$ cat src/rtl/prores_entropy_pkg.sv
// Shared constants, state type and small helpers for the entropy bitstream packer.
package prores_entropy_pkg;

  localparam int OUT_W     = 32;
  localparam int CODE_W    = 24;
  localparam int LEN_W     = 6;
  localparam int FILL_W    = 7;
  localparam int DRAIN_THR = 39;

  typedef enum logic {
    RUN   = 1'b0,
    DRAIN = 1'b1
  } pk_state_e;

  // Overlong codewords are truncated to the widest legal codeword.
  function automatic logic [LEN_W-1:0] clamp_len(input logic [LEN_W-1:0] len);
    return (len > LEN_W'(CODE_W)) ? LEN_W'(CODE_W) : len;
  endfunction

  function automatic logic [2:0] ceil_bytes(input logic [4:0] nbits);
    return 3'(({1'b0, nbits} + 6'd7) >> 3);
  endfunction

endpackage

$ cat src/rtl/entropy_packer_out_reg.sv
// One-entry output holding register with valid/ready handshake (data, last, nbytes).
module entropy_packer_out_reg #(
  parameter int OUT_W = 32
) (
  input  logic             clk,
  input  logic             reset_n,
  input  logic             i_load,
  input  logic [OUT_W-1:0] i_data,
  input  logic             i_last,
  input  logic [2:0]       i_nbytes,
  input  logic             i_ready,
  output logic             o_valid,
  output logic [OUT_W-1:0] o_data,
  output logic             o_last,
  output logic [2:0]       o_nbytes,
  output logic             o_space
);

  logic             r_valid;
  logic [OUT_W-1:0] r_data;
  logic             r_last;
  logic [2:0]       r_nbytes;

  always_ff @(posedge clk or negedge reset_n) begin
    if (!reset_n) begin
      r_valid  <= 1'b0;
      r_data   <= '0;
      r_last   <= 1'b0;
      r_nbytes <= '0;
    end else if (i_load) begin
      r_valid  <= 1'b1;
      r_data   <= i_data;
      r_last   <= i_last;
      r_nbytes <= i_nbytes;
    end else if (i_ready) begin
      r_valid  <= 1'b0;
    end
  end

  assign o_space  = !r_valid || i_ready;
  assign o_valid  = r_valid;
  assign o_data   = r_data;
  assign o_last   = r_last;
  assign o_nbytes = r_nbytes;

endmodule

$ cat src/rtl/entropy_bitstream_packer.sv
// MSB-first packer of variable-length codewords into 32-bit words with slice flush.
// Optional PACKER_BIT_COUNT_EN adds the per-slice bit_count output.
module entropy_bitstream_packer #(
  parameter int OUT_W  = prores_entropy_pkg::OUT_W,
  parameter int CODE_W = prores_entropy_pkg::CODE_W,
  parameter int LEN_W  = prores_entropy_pkg::LEN_W
) (
  input  logic              clk,
  input  logic              reset_n,
  input  logic              in_valid,
  output logic              in_ready,
  input  logic [CODE_W-1:0] in_code,
  input  logic [LEN_W-1:0]  in_len,
  input  logic              in_flush,
  output logic              out_valid,
  input  logic              out_ready,
  output logic [OUT_W-1:0]  out_data,
  output logic              out_last,
  output logic [2:0]        out_nbytes,
  output logic              len_err
`ifdef PACKER_BIT_COUNT_EN
  ,
  output logic [31:0]       bit_count
`endif
);
  import prores_entropy_pkg::*;

  localparam int ACC_W = 2 * OUT_W;

  pk_state_e         r_state, w_state_nxt;
  logic [ACC_W-1:0]  r_acc, w_acc_m, w_code_ext;
  logic [FILL_W-1:0] r_fill, w_fill_m, w_add_len, w_shamt;
  logic [LEN_W-1:0]  w_len;
  logic [CODE_W-1:0] w_mask;
  logic              w_accept, w_pend, w_full, w_last, w_load, w_space;
  logic              r_len_err;
  logic [2:0]        w_nbytes;

  // Merge the incoming codeword below the current fill before deciding on an emit,
  // so a word completed by this accept is loaded in the same cycle.
  assign w_accept   = in_valid && in_ready;
  assign w_len      = clamp_len(in_len);
  assign w_mask     = ~({CODE_W{1'b1}} << w_len);
  assign w_add_len  = w_accept ? FILL_W'(w_len) : '0;
  assign w_code_ext = w_accept ? ACC_W'(in_code & w_mask) : '0;
  assign w_shamt    = FILL_W'(ACC_W) - r_fill - w_add_len;
  assign w_acc_m    = r_acc | (w_code_ext << w_shamt);
  assign w_fill_m   = r_fill + w_add_len;

  assign w_pend   = (r_state == DRAIN) || (w_accept && in_flush);
  assign w_full   = w_fill_m >= FILL_W'(OUT_W);
  assign w_last   = w_pend && (w_fill_m <= FILL_W'(OUT_W));
  assign w_load   = w_space && (w_full || w_pend);
  assign w_nbytes = w_full ? 3'd4 : ceil_bytes(w_fill_m[4:0]);

  always_ff @(posedge clk or negedge reset_n) begin
    if (!reset_n) r_state <= RUN;
    else          r_state <= w_state_nxt;
  end

  always_comb begin
    w_state_nxt = r_state;
    case (r_state)
      RUN:     if (w_accept && in_flush && !(w_load && w_last)) w_state_nxt = DRAIN;
      DRAIN:   if (w_load && w_last) w_state_nxt = RUN;
      default: w_state_nxt = RUN;
    endcase
  end

  always_comb begin
    in_ready = (r_state == RUN) && (r_fill <= FILL_W'(DRAIN_THR));
  end

  always_ff @(posedge clk or negedge reset_n) begin
    if (!reset_n) begin
      r_acc     <= '0;
      r_fill    <= '0;
      r_len_err <= 1'b0;
    end else begin
      if (w_load && w_last) begin
        r_acc  <= '0;
        r_fill <= '0;
      end else if (w_load) begin
        r_acc  <= {w_acc_m[ACC_W-OUT_W-1:0], {OUT_W{1'b0}}};
        r_fill <= w_fill_m - FILL_W'(OUT_W);
      end else begin
        r_acc  <= w_acc_m;
        r_fill <= w_fill_m;
      end
      r_len_err <= r_len_err | (w_accept && (in_len > LEN_W'(CODE_W)));
    end
  end

  assign len_err = r_len_err;

  entropy_packer_out_reg #(.OUT_W(OUT_W)) u_out_reg (
    .clk      (clk),
    .reset_n  (reset_n),
    .i_load   (w_load),
    .i_data   (w_acc_m[ACC_W-1:ACC_W-OUT_W]),
    .i_last   (w_last),
    .i_nbytes (w_nbytes),
    .i_ready  (out_ready),
    .o_valid  (out_valid),
    .o_data   (out_data),
    .o_last   (out_last),
    .o_nbytes (out_nbytes),
    .o_space  (w_space)
  );

`ifdef PACKER_BIT_COUNT_EN
  logic [31:0] r_bit_count;
  logic [32:0] w_bc_sum;
  logic        w_take_last;

  // The count belongs to the slice until its final word leaves; an accept in that
  // same cycle already starts the next slice.
  assign w_take_last = out_valid && out_ready && out_last;
  assign w_bc_sum    = {1'b0, r_bit_count} + 33'(w_add_len);

  always_ff @(posedge clk or negedge reset_n) begin
    if (!reset_n)         r_bit_count <= '0;
    else if (w_take_last) r_bit_count <= 32'(w_add_len);
    else if (w_accept)    r_bit_count <= w_bc_sum[32] ? '1 : w_bc_sum[31:0];
  end

  assign bit_count = r_bit_count;
`endif

endmodule

$ cat config.mk
export PLATFORM = asap7
export DESIGN_NAME = entropy_bitstream_packer
export DESIGN_NICKNAME = d
export VERILOG_FILES = /design/src/rtl/prores_entropy_pkg.sv /design/src/rtl/entropy_packer_out_reg.sv /design/src/rtl/entropy_bitstream_packer.sv
export SDC_FILE = /design/constraint.sdc
export NUM_CORES = 1
export LEC_CHECK = 0
export ABC_CLOCK_PERIOD_IN_PS = 1040
export BUFFER_PORTS_ARGS = -buffer_cell BUFx2_ASAP7_75t_R
export CORE_ASPECT_RATIO = 2
export CORE_UTILIZATION = 40
export CORNER = TC
export DETAILED_ROUTE_END_ITERATION = 8
export GPL_ROUTABILITY_DRIVEN = 0
export GPL_TIMING_DRIVEN = 0
export HOLD_SLACK_MARGIN = 2.0
export PLACE_DENSITY_LB_ADDON = 0.2
export SLEW_MARGIN = 30
export SYNTH_ARGS = -nofsm -noshare
export SYNTH_HDL_FRONTEND = slang
export SYNTH_SLANG_ARGS = --single-unit
$ cat constraint.sdc
# times in ps, capacitances in fF
create_clock -name clk -period 1040 [get_ports clk]
set_clock_uncertainty 20 [all_clocks]
set_input_delay 52 -clock clk [delete_from_list [all_inputs] [get_ports clk]]
set_output_delay 52 -clock clk [all_outputs]
set_load 1 [all_outputs]
# Word level (Yosys, flattened, before mapping)
# Index checks and enable logic that the tools add are counted.
op_classes:
  magnitude_cmp: 4
  n_bitwise: 5
  multipliers: 0
  div: 0
  eq_ne: 0
  addsub: 5
  n_reduce_logical: 14
  mux: 13
  shift: 2
ops:
  columns: ["cell", "count"]
  rows:
  - ["$mux W64", 2]
  - ["$or A64 B64 Y64", 1]
  - ["$shl A24 B7 Y64", 1]
  - ["$and A24 B24 Y24", 1]
  - ["$mux W24", 1]
  - ["$not A24 Y24", 1]
  - ["$shl A24 B6 Y24 const A", 1]
  - ["$le A7 B6 Y1 const B", 2]
  - ["$mux W7", 2]
  - ["$mux W6", 2]
  - ["$logic_and A1 B1 Y1", 8]
  - ["$add A7 B6 Y7", 1]
  - ["$ge A7 B6 Y1 const B", 1]
  - ["$sub A7 B6 Y7", 1]
  - ["$sub A7 B6 Y7 const B", 1]
  - ["$sub A7 B7 Y7 const A", 1]
  - ["$add A5 B3 Y6 const B", 1]
  - ["$gt A6 B5 Y1 const B", 1]
  - ["$mux W1", 4]
  - ["$logic_or A1 B1 Y1", 3]
  - ["$mux W3", 1]
  - ["$logic_not A1 Y1", 2]
  - ["$pmux W1 S2", 1]
  - ["$reduce_bool A2 Y1", 1]
  - ["other kinds (2)", 2]
totals:
  register_bits: 110
  latchBits: 0
  out_inout_bits: 39
  input_bits: 35
  mem_bits_rw: 0
  wordCells: 51
  mem_count: 0
  rom_bits: 0

# Logic depth before layout (Yosys ltp)
# Gate-level depths: netlist (run 1).
depth:
  depth_word: 13
  mapped_depth: 19
  mapped_depth_nobuf: 16

# Modules after synthesis
# From an unflattened synthesis (run 1), not the netlist that was laid out.
hier_totals:
  cells_unflattened: 1004
  area_unflattened_um2: 131.891
by_module_without_submodules:
  columns: ["module", "cells_per_inst", "seq_area_each_um2", "area_per_inst_um2", "instances"]
  rows:
  - ["entropy_bitstream_packer", 846, 27.673, 107.644, 1]
  - ["entropy_packer_out_reg", 158, 14.026, 24.247, 1]

# Worst setup path before layout (run 1)
# OpenSTA, ideal clock, no wires.
synth_timing:
  kind: "register -> register"
  from: "register r_fill[5]"
  to: "register r_acc[38]"
  required_time_ps: 1000.2
  t_arrival_ps: 617.1
  path_buffers: 3
  stages_incl_launch_ff: 19
  slack_ps: 383.1
  path_cell_list: "DFFASRHQNx1 AO21x1 AND2x2 BUFx2 AND3x1 BUFx2 XNOR2x2 AND2x2 FAx1 INVx1 AOI21x1 FAx1 INVx1 BUFx2 AND2x2 INVx1 OA211x2 OAI21x1 OA211x2"
synth_between:
  elab_chain_len: 10
  elab_cells_between_ends: 20
  cone_classes: "add/sub (3); order compare (3); shift (1); mux (4); bitwise (1); reduce/logical (8)"
synth_rtl:
  columns: ["item", "line", "source"]
  rows:
  - ["start: declaration", "entropy_bitstream_packer.sv:32", "logic [FILL_W-1:0] r_fill, w_fill_m, w_add_len, w_shamt;"]
  - ["start signal: assignment", "entropy_bitstream_packer.sv:85", "r_fill <= w_fill_m - FILL_W'(OUT_W);"]
  - ["start signal: assignment", "entropy_bitstream_packer.sv:88", "r_fill <= w_fill_m;"]
  - ["$le A7 B6 Y1", "entropy_bitstream_packer.sv:71", "in_ready = (r_state == RUN) && (r_fill <= FILL_W'(DRAIN_THR));"]
  - ["$logic_and A1 B1 Y1", "entropy_bitstream_packer.sv:71", null]
  - ["$logic_and A1 B1 Y1", "entropy_bitstream_packer.sv:41", "assign w_accept = in_valid && in_ready;"]
  - ["$mux W6", "entropy_bitstream_packer.sv:44", "assign w_add_len = w_accept ? FILL_W'(w_len) : '0;"]
  - ["$add A7 B6 Y7", "entropy_bitstream_packer.sv:48", "assign w_fill_m = r_fill + w_add_len;"]
  - ["$ge A7 B6 Y1", "entropy_bitstream_packer.sv:51", "assign w_full = w_fill_m >= FILL_W'(OUT_W);"]
  - ["$logic_or A1 B1 Y1", "entropy_bitstream_packer.sv:53", "assign w_load = w_space && (w_full || w_pend);"]
  - ["$logic_and A1 B1 Y1", "entropy_bitstream_packer.sv:53", null]
  - ["$mux W64 or $logic_and A1 B1 Y1 (tied branches)", "entropy_bitstream_packer.sv:83, entropy_bitstream_packer.sv:80", null]
  - ["$mux W64 (*)", "entropy_bitstream_packer.sv:80", "if (w_load && w_last) begin"]
  - ["end signal: assignment", "entropy_bitstream_packer.sv:84", "r_acc <= {w_acc_m[ACC_W-OUT_W-1:0], {OUT_W{1'b0}}};"]
  - ["end signal: assignment", "entropy_bitstream_packer.sv:87", "r_acc <= w_acc_m;"]
  - ["end: declaration", "entropy_bitstream_packer.sv:31", "logic [ACC_W-1:0] r_acc, w_acc_m, w_code_ext;"]
# Mark *: on every way between the ends. The rest lies on a longest branch, timed or not.
# A chain may end at the register's enable or synchronous reset.

# Worst setup path after layout (run 1)
# Same ends and word-level chain as after synthesis.

==> flow_summary.yaml, run 1 <==
logic_synthesis:
  ys_types: 44
  synth_flop_cell: "DFFASRHQNx1"
  synth_area_per_cell_um2: 0.133
  synth.ff_latch_count: 110
  synth.yosys.warnings: 1
  synth_area_leader_cell: "DFFASRHQNx1"
  async_reset_ff_share_pct: 100
  synth_top_area_share_pct: 30.6
  ys_seq_area_share_pct: 30.6
  synth_area_leaders: "DFFASRHQNx1 31%, OA21x2 5.9%, AO21x1 5.7%"
  syn_area_um2: 136
  synth_cells: 1020
cells_and_area:
  multi_input_area_um2: 83.8
  final_cell_mix: "146 x BUFx2, 110 x DFFASRHQNx1, 110 x TIEHIx1"
  fillers: 1815
  final_nets: 1254
  layout-drive-gt1-share_pct: 37.5
  area_growth_pct: 14.0
  regArea_um2: 41.7
  n_antenna_cell: 0
  final_common_cell: "BUFx2"
routing:
  vias: 10800
  viasPerCell: 7.65
  dr.pass1.iters: 4
  drc_errors: 0
  routed_wl_mm: 4.20
  wire_per_inst_um: 2.98
  detail-route-antenna-nets: 0
  dr.first_iter.drc_count: 197
run:
  drv_cap: 0
timing:
  timing.setup.tns_ps: 0
  setup_violations: 0
  tightest_slew_ps: 134
  fin_crit_sh_pct: 75.0
  max_freq_ghz: 1.28
  finalMaxSlewViolations: 0
  finalCriticalPeriod_ps: 780
  rsz0062_at_grt: "false"
  final_hold_viol_count: 0
  maxSlewHeadroom_pct: 58.0
grt:
  grt_pass1_vias: 10100
  grt-ovfl-total: 0
  grt_max_degree: 47
  grt_pass1_wl_mm: 6.09
  grt.total_usage_pct: 11.9
placed_design:
  port_buffers: 70
  hpwl_mm: 3.48
clock_network:
  clock-sinks: 110
  cts_tree: "built"
  cts_setup_buffers: 0
  htree_levels: 3
  cts.path.max_buffers: 2
  cts_buffers: 9
  clk_latency_ps: 60
  clk_pin_slew_worst_paths_ps: 21
  root_buffer: "BUFx8"
setup_path:
  cp_max_fo: 10
  path_class: "flop to flop"
  startpoint: "r_fill[5]"
  cp-start-kind: "flop"
  required_ps: 1062
  worstReg2RegStart: "r_fill[5]"
  cp.arrival_ps: 801
  worstSetupEndpointType: "flop"
hold_path:
  hold_class: "primary input to async pin"
outcome:
  outcome: "finished, final reports clean"
floorplan:
  ioPinCount: 74
  num_rows: 96
  die_y_um: 28.1
  start_util_pct: 40.4
  core_area_um2: 337
  die_area_um2: 423
  die_w_um: 15.0
==> registers in the layout (all words and copies together) (netlist names) <==
| register | count |
|---|---|
| u_out_reg.o_valid | 1 |
| r_state | 1 |
| r_fill | 7 |
| u_out_reg.o_last | 1 |
| r_acc | 64 |
| u_out_reg.o_data | 32 |
| u_out_reg.o_nbytes | 3 |
| len_err | 1 |
==> Yosys cell counts (6+ instances only) <==
library cell and count:
DFFASRHQNx1 110, AO21x1 89, INVx1 81, NAND2x1 81
OA21x2 79, BUFx2 74, AND2x2 67, OA211x2 45
OR3x1 45, AOI21x1 44, AND3x1 28, OAI21x1 24
NOR2x1 23, AO211x2 21, AO22x1 17, AO221x1 15
AOI22x1 15, OR2x2 15, AND4x1 13, AOI211x1 13
OR4x1 12, NAND3x1 11, AO31x2 10, XNOR2x2 9
BUFx3 8, OA31x2 8, OA22x2 7, AND5x1 6
NOR3x1 6, OAI22x1 6
==> path summary, 6_finish.rpt <==
| check | cells after the start | slack [ps] | end |
|---|---|---|---|
| max reg2reg | 18 | 260 | r_acc[38] |
| min in group clk | 3 | 6 | u_out_reg.o_valid |
| max | 18 | 260 | r_acc[38] |
| max in group asynchronous | 4 | 899 | r_fill[4] |
| min reg2reg | 1 | 37 | u_out_reg.o_data[30] |
| min | 3 | 4 | r_acc[36] |
==> through the flow <==
stage / util (%) / hold slack, ps / cell area, um^2 / std cells / setup slack (ps)
3_5_place_dp: 45.2 / 37.7 / 153 / 1393 / 262
6_report: 46.0 / 3.65 / 155 / 1411 / 260
5_1_grt: 46.0 / 2.79 / 155 / 1411 / 241
4_1_cts: 46.0 / 2.98 / 155 / 1411 / 258
2_1_floorplan: - / 10.8 / 141 / 1129 / 383
3_3_place_gp: 44.9 / 37.4 / 152 / 1391 / 268
==> layer usage <==
metal | track usage, % | vias to the layer above | part of all wire (%) | routed length [um]
M4 | 1.59 | 133 | 5.2 | 217
M1 | - | 3949 | - | -
M5 | 5.05 | 10 | 5.9 | 246
M6 | 0.0447 | 10 | 0.071 | 3
M2 | 19.5 | 6137 | 28 | 1170
M7 | 1.22 | - | 1.2 | 51
M3 | 29.8 | 561 | 60 | 2510
==> critical path, cell delays in order, from the launching register on <==
cell         delay, ps
DFFASRHQNx1         82
AO21x1              52
AND2x2              38
BUFx2               37
AND3x1              30
BUFx2               26
XNOR2x2             37
AND2x2              21
FAx1                22
INVx1               16
AOI21x1             16
FAx1               107
INVx1               38
BUFx2               42
AND2x2              40
INVx1               38
OA211x2             46
OAI21x1             14
OA211x2             33
==> kinds of logic (layout without fill, tap and decap cells) <==
family,after synthesis,in the layout,synth area share [%]
buffers and inverters,171,261,7.79
adders and majority gates,7,7,0.942
DFF,110,110,30.6
other,1,110,0.0321
xor gates and xnor gates,11,11,1.30
and+or+nand+nor,308,308,21.1
AOI/OAI and AO/OA,412,412,38.2
==> final cells by class <==
type	count	area share [%]
buffer	89	4.51
multi-input combinational	738	54.0
tap	192	3.61
timing repair buffer	74	3.97
tie	110	3.10
clock inverter	4	0.282
clock buffer	12	1.32
inverter	82	2.32
sequential	110	26.9
==> repair_timing <==
action,CTS,global route
hold buffers,2,0
hold endpoints to repair,21,0
resized for setup,0,0
Power of run 1 is left out: the tool's default activity adds up to more than one toggle a clock period on the data nets, which glitch-free logic cannot reach.
==> run 2, diff against run 1 <==
--- a/config.mk
+++ b/config.mk
@@ -5,7 +5,8 @@
 export SDC_FILE = /design/constraint.sdc
 export NUM_CORES = 1
 export LEC_CHECK = 0
-export ABC_CLOCK_PERIOD_IN_PS = 1040
+export ABC_AREA = 1
+export ABC_CLOCK_PERIOD_IN_PS = 790
 export BUFFER_PORTS_ARGS = -buffer_cell BUFx2_ASAP7_75t_R
 export CORE_ASPECT_RATIO = 2
 export CORE_UTILIZATION = 40
==> constraint.sdc (replaced) <==
# times in ps, capacitances in fF
create_clock -name clk -period 790 [get_ports clk]
set_clock_uncertainty 20 [all_clocks]
set_input_delay 39.5 -clock clk [delete_from_list [all_inputs] [get_ports clk]]
set_output_delay 39.5 -clock clk [all_outputs]
set_load 1 [all_outputs]
==> run 2 against run 1 <==
First-iteration DRC count is 50% lower; cell count is 2.9% higher; setup slack worse by 190 ps; synthesized cell count is 3.8% higher; global-route usage is 1.8 points lower; critical path type unchanged; critical endpoint is now r_acc[29].
==> flow_summary.yaml, run 2 <==
logic_synthesis:
  yosys-top-cells-count: "210 x OAI21x1, 137 x NOR2x1, 126 x INVx1"
  synth_area_leaders: "DFFASRHQNx1 31%, OAI21x1 18%, AOI21x1 9.9%"
  synth.most_common_cell: "OAI21x1"
  ys_types: 37
  synth_top_area_share_pct: 31.1
  synth_flop_cell: "DFFASRHQNx1"
  synth_cells: 1059
  syn_area_um2: 134
  synth_area_leader_cell: "DFFASRHQNx1"
  synth_area_per_cell_um2: 0.127
  async_reset_ff_share_pct: 100
  synth.ff_latch_count: 110
  synth.yosys.warnings: 1
  ys_seq_area_share_pct: 31.1
grt:
  grt-ovfl-total: 0
  grt_pass1_wl_mm: 5.12
  grt_pass1_vias: 9112
  grt_max_degree: 47
  grt.total_usage_pct: 10.1
setup_path:
  cp.arrival_ps: 740
  path_class: "flop to flop"
  endpoint: "r_acc[29]"
  startpoint: "r_fill[6]"
  r2r_cells: 18
  required_ps: 813
  worstSetupEndpointType: "flop"
  cp-start-kind: "flop"
  cp_max_fo: 10
  worstReg2RegStart: "r_fill[6]"
  regToRegSetupSlack_ps: 73
  r2r-end: "r_acc[29]"
cells_and_area:
  largest_register_ffs: 64
  final_nets: 1297
  area_growth_pct: 14.5
  layout-drive-gt1-share_pct: 20.4
  largest_register: "r_acc"
  final_common_cell: "OAI21x1"
  final_cell_mix: "210 x OAI21x1, 137 x NOR2x1, 126 x INVx1"
  fillers: 1851
  n_antenna_cell: 0
  postLayoutCoreUtil_pct: 46.4
routing:
  routed_wl_mm: 3.31
  dr.first_iter.drc_count: 99
  wire_per_inst_um: 2.28
  drc_errors: 0
  dr.pass1.iters: 4
  detail-route-antenna-nets: 0
  viasPerCell: 6.43
  vias: 9337
floorplan:
  core_area_um2: 331
  die_y_um: 27.9
  num_rows: 95
  start_util_pct: 40.5
  ioPinCount: 74
  die_w_um: 14.9
  die_area_um2: 417
clock_network:
  root_buffer: "BUFx8"
  cts_setup_buffers: 0
  cts_tree: "built"
  htree_levels: 3
  cts_buffers: 9
  clock-sinks: 110
  clk_pin_slew_worst_paths_ps: 23
  clk_latency_ps: 61
  cts.path.max_buffers: 2
timing:
  final_hold_viol_count: 0
  max_freq_ghz: 1.39
  timing.setup.tns_ps: 0
  rsz0062_at_grt: "false"
  fin_crit_sh_pct: 90.8
  finalCriticalPeriod_ps: 717
  maxSlewHeadroom_pct: 57.8
  timing.hold.ws_ps: 3.26
  tightest_slew_ps: 135
  setup_violations: 0
  finalMaxSlewViolations: 0
outcome:
  outcome: "finished, final reports clean"
run:
  drv_cap: 0
placed_design:
  hpwl_mm: 2.85
  port_buffers: 70
hold_path:
  hold_class: "primary input to async pin"
## run 2: cell count changes after synthesis, sizes merged, moves of 24 or more
cell | previous run | this run
AO21 | 89 | 17
NOR2 | 23 | 156
AOI21 | 44 | 114
OR3 | 45 | 10
BUF | 89 | 65
NAND2 | 81 | 119
OA211 | 45 | 1
OA21 | 79 | 29
AND2 | 67 | 32
INV | 82 | 129
OAI21 | 24 | 210
## run 2: repair_timing
action / 4_1_cts / 5_1_grt
hold endpoints to repair: 27 / 0
resized for setup: 0 / 0
hold buffers: 6 / 0
## run 2: cells by family after synthesis
family / after synthesis / synth area share, %
other: 1 / 0.0326
buffers and inverters: 194 / 8.35
DFF: 110 / 31.1
and+or+nand+nor: 361 / 26.2
AOI/OAI and AO/OA: 380 / 32.6
adders and majority gates: 6 / 0.859
xor gates and xnor gates: 7 / 0.837
## run 2: per-layer routing
layer / share of wire (%) / routed length (um) / track usage (%) / vias to the layer above
M1: - / - / - / 3706
M2: 29 / 966 / 17.0 / 5273
M3: 62 / 2050 / 25.8 / 303
M4: 4.3 / 141 / 1.70 / 55
M5: 4.4 / 147 / 3.64 / 0
M6: 0 / 0 / 0 / 0
M7: 0 / 0 / 0 / -
## run 2: through the flow
| step | setup WS [ps] | cell area (um^2) | std cells |
|---|---|---|---|
| floorplan | 155 | 139 | 1168 |
| global placement | 76.3 | 150 | 1428 |
| detailed placement | 73.5 | 150 | 1430 |
| CTS | 67.6 | 154 | 1452 |
| global route | 34.1 | 154 | 1452 |
| finish | 72.7 | 154 | 1452 |
## run 2: final cells by class
| class | count | area, um^2 | share of cell area (%) |
|---|---|---|---|
| inverter | 129 | 5.69 | 3.70 |
| clock inverter | 5 | 0.700 | 0.456 |
| clock buffer | 11 | 1.95 | 1.27 |
| sequential | 110 | 41.7 | 27.2 |
| tie | 110 | 4.81 | 3.13 |
| tap | 190 | 5.54 | 3.61 |
| buffer | 65 | 5.51 | 3.59 |
| timing repair buffer | 78 | 6.46 | 4.21 |
| multi-input combinational | 754 | 81.2 | 52.9 |
## run 2: worst max-delay path, stage by stage (launching register included)
cell	delay, ps
DFFASRHQNx1	76
NAND2x1	34
NOR3x2	39
NAND2x1	36
NOR3x1	26
BUFx2	46
FAx1	50
OA211x2	42
NOR2x1	14
FAx1	22
AND2x2	30
INVx1	9
OR3x1	35
AND2x2	23
BUFx2	29
INVx1	31
BUFx2	46
BUFx2	48
OA21x2	31
## run 2: worst min-delay path by stage
| stage | startpoint | end | slack [ps] |
|---|---|---|---|
| 4_1_cts | reset_n | u_out_reg.o_data[4] | 4 |
| 3_3_place_gp | u_out_reg.o_data[11] | u_out_reg.o_data[11] | 36 |
| 6_report | reset_n | u_out_reg.o_data[4] | 3 |
| 2_1_floorplan | reset_n | len_err | -2 |
| 3_5_place_dp | reset_n | r_fill[5] | 27 |
| 5_1_grt | reset_n | u_out_reg.o_data[4] | 4 |
Power of run 2 is left out for the same reason.
==> run 3, diff against run 2 <==
--- a/config.mk
+++ b/config.mk
@@ -8,7 +8,7 @@
 export ABC_AREA = 1
 export ABC_CLOCK_PERIOD_IN_PS = 790
 export BUFFER_PORTS_ARGS = -buffer_cell BUFx2_ASAP7_75t_R
-export CORE_ASPECT_RATIO = 2
+export CORE_MARGIN = 3
 export CORE_UTILIZATION = 40
 export CORNER = TC
 export DETAILED_ROUTE_END_ITERATION = 8
==> run 3 against run 2 <==
Clock-buffer cell count rose by 1; flip-flop and latch count did not move; utilization barely moved; global-route usage fell by 3.3 points; maximum frequency rose by 0.47%; critical path type unchanged; register-to-register slack improved by 3 ps; sequential share of layout area rose by 0.46 points; routed wire length barely moved; via count rose by 4.3%; design area fell by 1.7%; critical path depth did not move.
==> flow_summary.yaml, run 3 (synthesis gave the netlist of run 2 again) <==
setup_path:
  cp_common_cell: "BUFx2"
  required_ps: 823
  cp-start-kind: "flop"
  cp_slowest_cell: "DFFASRHQNx1"
  regToRegSetupSlack_ps: 76
  r2r_cells: 18
  r2r-end: "r_acc[27]"
  path_class: "flop to flop"
  startpoint: "r_fill[6]"
  cp_max_fo: 10
  worstSetupEndpointType: "flop"
  endpoint: "r_acc[27]"
  worstReg2RegStart: "r_fill[6]"
  cpPeakStageDelay_ps: 79
  cp.arrival_ps: 747
  crit_chain: "NAND2x1, NOR3x2, NAND2x1, NOR3x1, BUFx2, FAx1, OA211x2, NOR2x1, FAx1, AND2x2, INVx1, OR3x1, AND2x2, BUFx2, INVx1, BUFx2, BUFx2, OA21x2"
floorplan:
  core_area_um2: 325
  start_util_pct: 41.2
  die_y_um: 24.3
  num_rows: 66
  die_w_um: 24.3
  ioPinCount: 74
  die_area_um2: 591
clock_network:
  root_buffer: "BUFx4"
  post_cts_resized: 0
  clock-sinks: 110
  cts.path.max_buffers: 2
  clk_pin_slew_worst_paths_ps: 33
  cts_setup_buffers: 0
  clk_latency_ps: 71
  cts_buffers: 9
  cts_tree: "built"
  cts_hold_buf: 10
  htree_levels: 3
cells_and_area:
  largest_register_ffs: 64
  largest_register: "r_acc"
  finalNonFillerCells: 1397
  fillers: 1817
  n_antenna_cell: 0
  layout-drive-gt1-share_pct: 20.6
  final_cell_mix: "210 x OAI21x1, 137 x NOR2x1, 126 x INVx1, 126 x BUFx2, 116 x NAND2x1"
  area_growth_pct: 12.6
  final_nets: 1301
  final_common_cell: "OAI21x1"
timing:
  finalCriticalPeriod_ps: 714
  setup_violations: 0
  fin_crit_sh_pct: 90.4
  max_freq_ghz: 1.40
  maxSlewHeadroom_pct: 56.3
  final_hold_viol_count: 0
  rsz0062_at_grt: "false"
  finalMaxSlewViolations: 0
  tightest_slew_ps: 140
  timing.setup.tns_ps: 0
  timing.hold.ws_ps: 8.82
placed_design:
  hpwl_mm: 2.74
  port_buffers: 70
  dp_cells: 1372
grt:
  grt_pass1_vias: 8791
  grt_max_degree: 49
  grt_pass1_wl_mm: 5.05
  grt.total_usage_pct: 6.77
  grt-ovfl-total: 0
routing:
  wire_per_inst_um: 2.37
  drc_errors: 0
  detail-route-antenna-nets: 0
  viasPerCell: 6.97
  routed_wl_mm: 3.31
  dr.first_iter.drc_count: 137
  dr.pass1.iters: 4
  vias: 9742
run:
  drv_cap: 0
outcome:
  outcome: "finished, final reports clean"
hold_path:
  hold_class: "primary input to async pin"
==> run 3: cell types whose count changed in the layout (fill, tap and decap cells not counted) <==
cell / delta
BUFx10: -1
INVx3: -1
BUFx2: +6
BUFx8: -9
INVx6: -1
BUFx4: +9
INVx4: +1
CKINVDCx6p67: -1
==> run 3: layout make-up <==
cell class | count | area (um^2) | area share [%]
Buffer | 65 | 5.51 | 3.65
Clock buffer | 12 | 1.24 | 0.821
Clock inverter | 3 | 0.248 | 0.164
Inverter | 129 | 5.69 | 3.77
Multi-Input combinational cell | 754 | 81.2 | 53.8
Sequential cell | 110 | 41.7 | 27.6
Tap cell | 132 | 3.85 | 2.55
Tie cell | 110 | 4.81 | 3.19
Timing Repair Buffer | 82 | 6.75 | 4.47
==> run 3: worst min-delay path by stage <==
stage | startpoint | to | cells past startpoint
floorplan | reset_n | len_err | 0
global placement | u_out_reg.o_data[31] | u_out_reg.o_data[31] | 1
detailed placement | reset_n | u_out_reg.o_data[23] | 1
CTS | reset_n | r_acc[49] | 5
global route | reset_n | r_acc[49] | 5
finish | reset_n | r_acc[49] | 5
==> run 3: critical path: cells and delay by family, from the launching register on <==
| kind | cells | cell delay [ps] |
|---|---|---|
| adder cells (fa/ha/maj) | 2 | 69 |
| AND/OR/NAND/NOR | 8 | 236 |
| AO/OA/AOI/OAI | 2 | 72 |
| flip-flops | 1 | 79 |
| buffers and inverters | 6 | 206 |
==> run 3: routing by layer <==
| layer | wire [um] | global-route usage [%] |
|---|---|---|
| M3 | 1630 | 13.5 |
| M7 | 0 | 0 |
| M4 | 281 | 2.27 |
| M2 | 1350 | 15.9 |
| M6 | 0 | 0 |
| M5 | 57 | 1.06 |
==> run 3: through the flow <==
stage          area, um^2  worst slack (ps)  util [%]
2_1_floorplan         139               155         -
4_1_cts               151              77.1      46.4
5_1_grt               151              46.7      46.4
6_report              151              76.1      46.4
3_5_place_dp          149              85.2      45.7
3_3_place_gp          148              88.4      45.5
Power of run 3 is left out for the same reason.
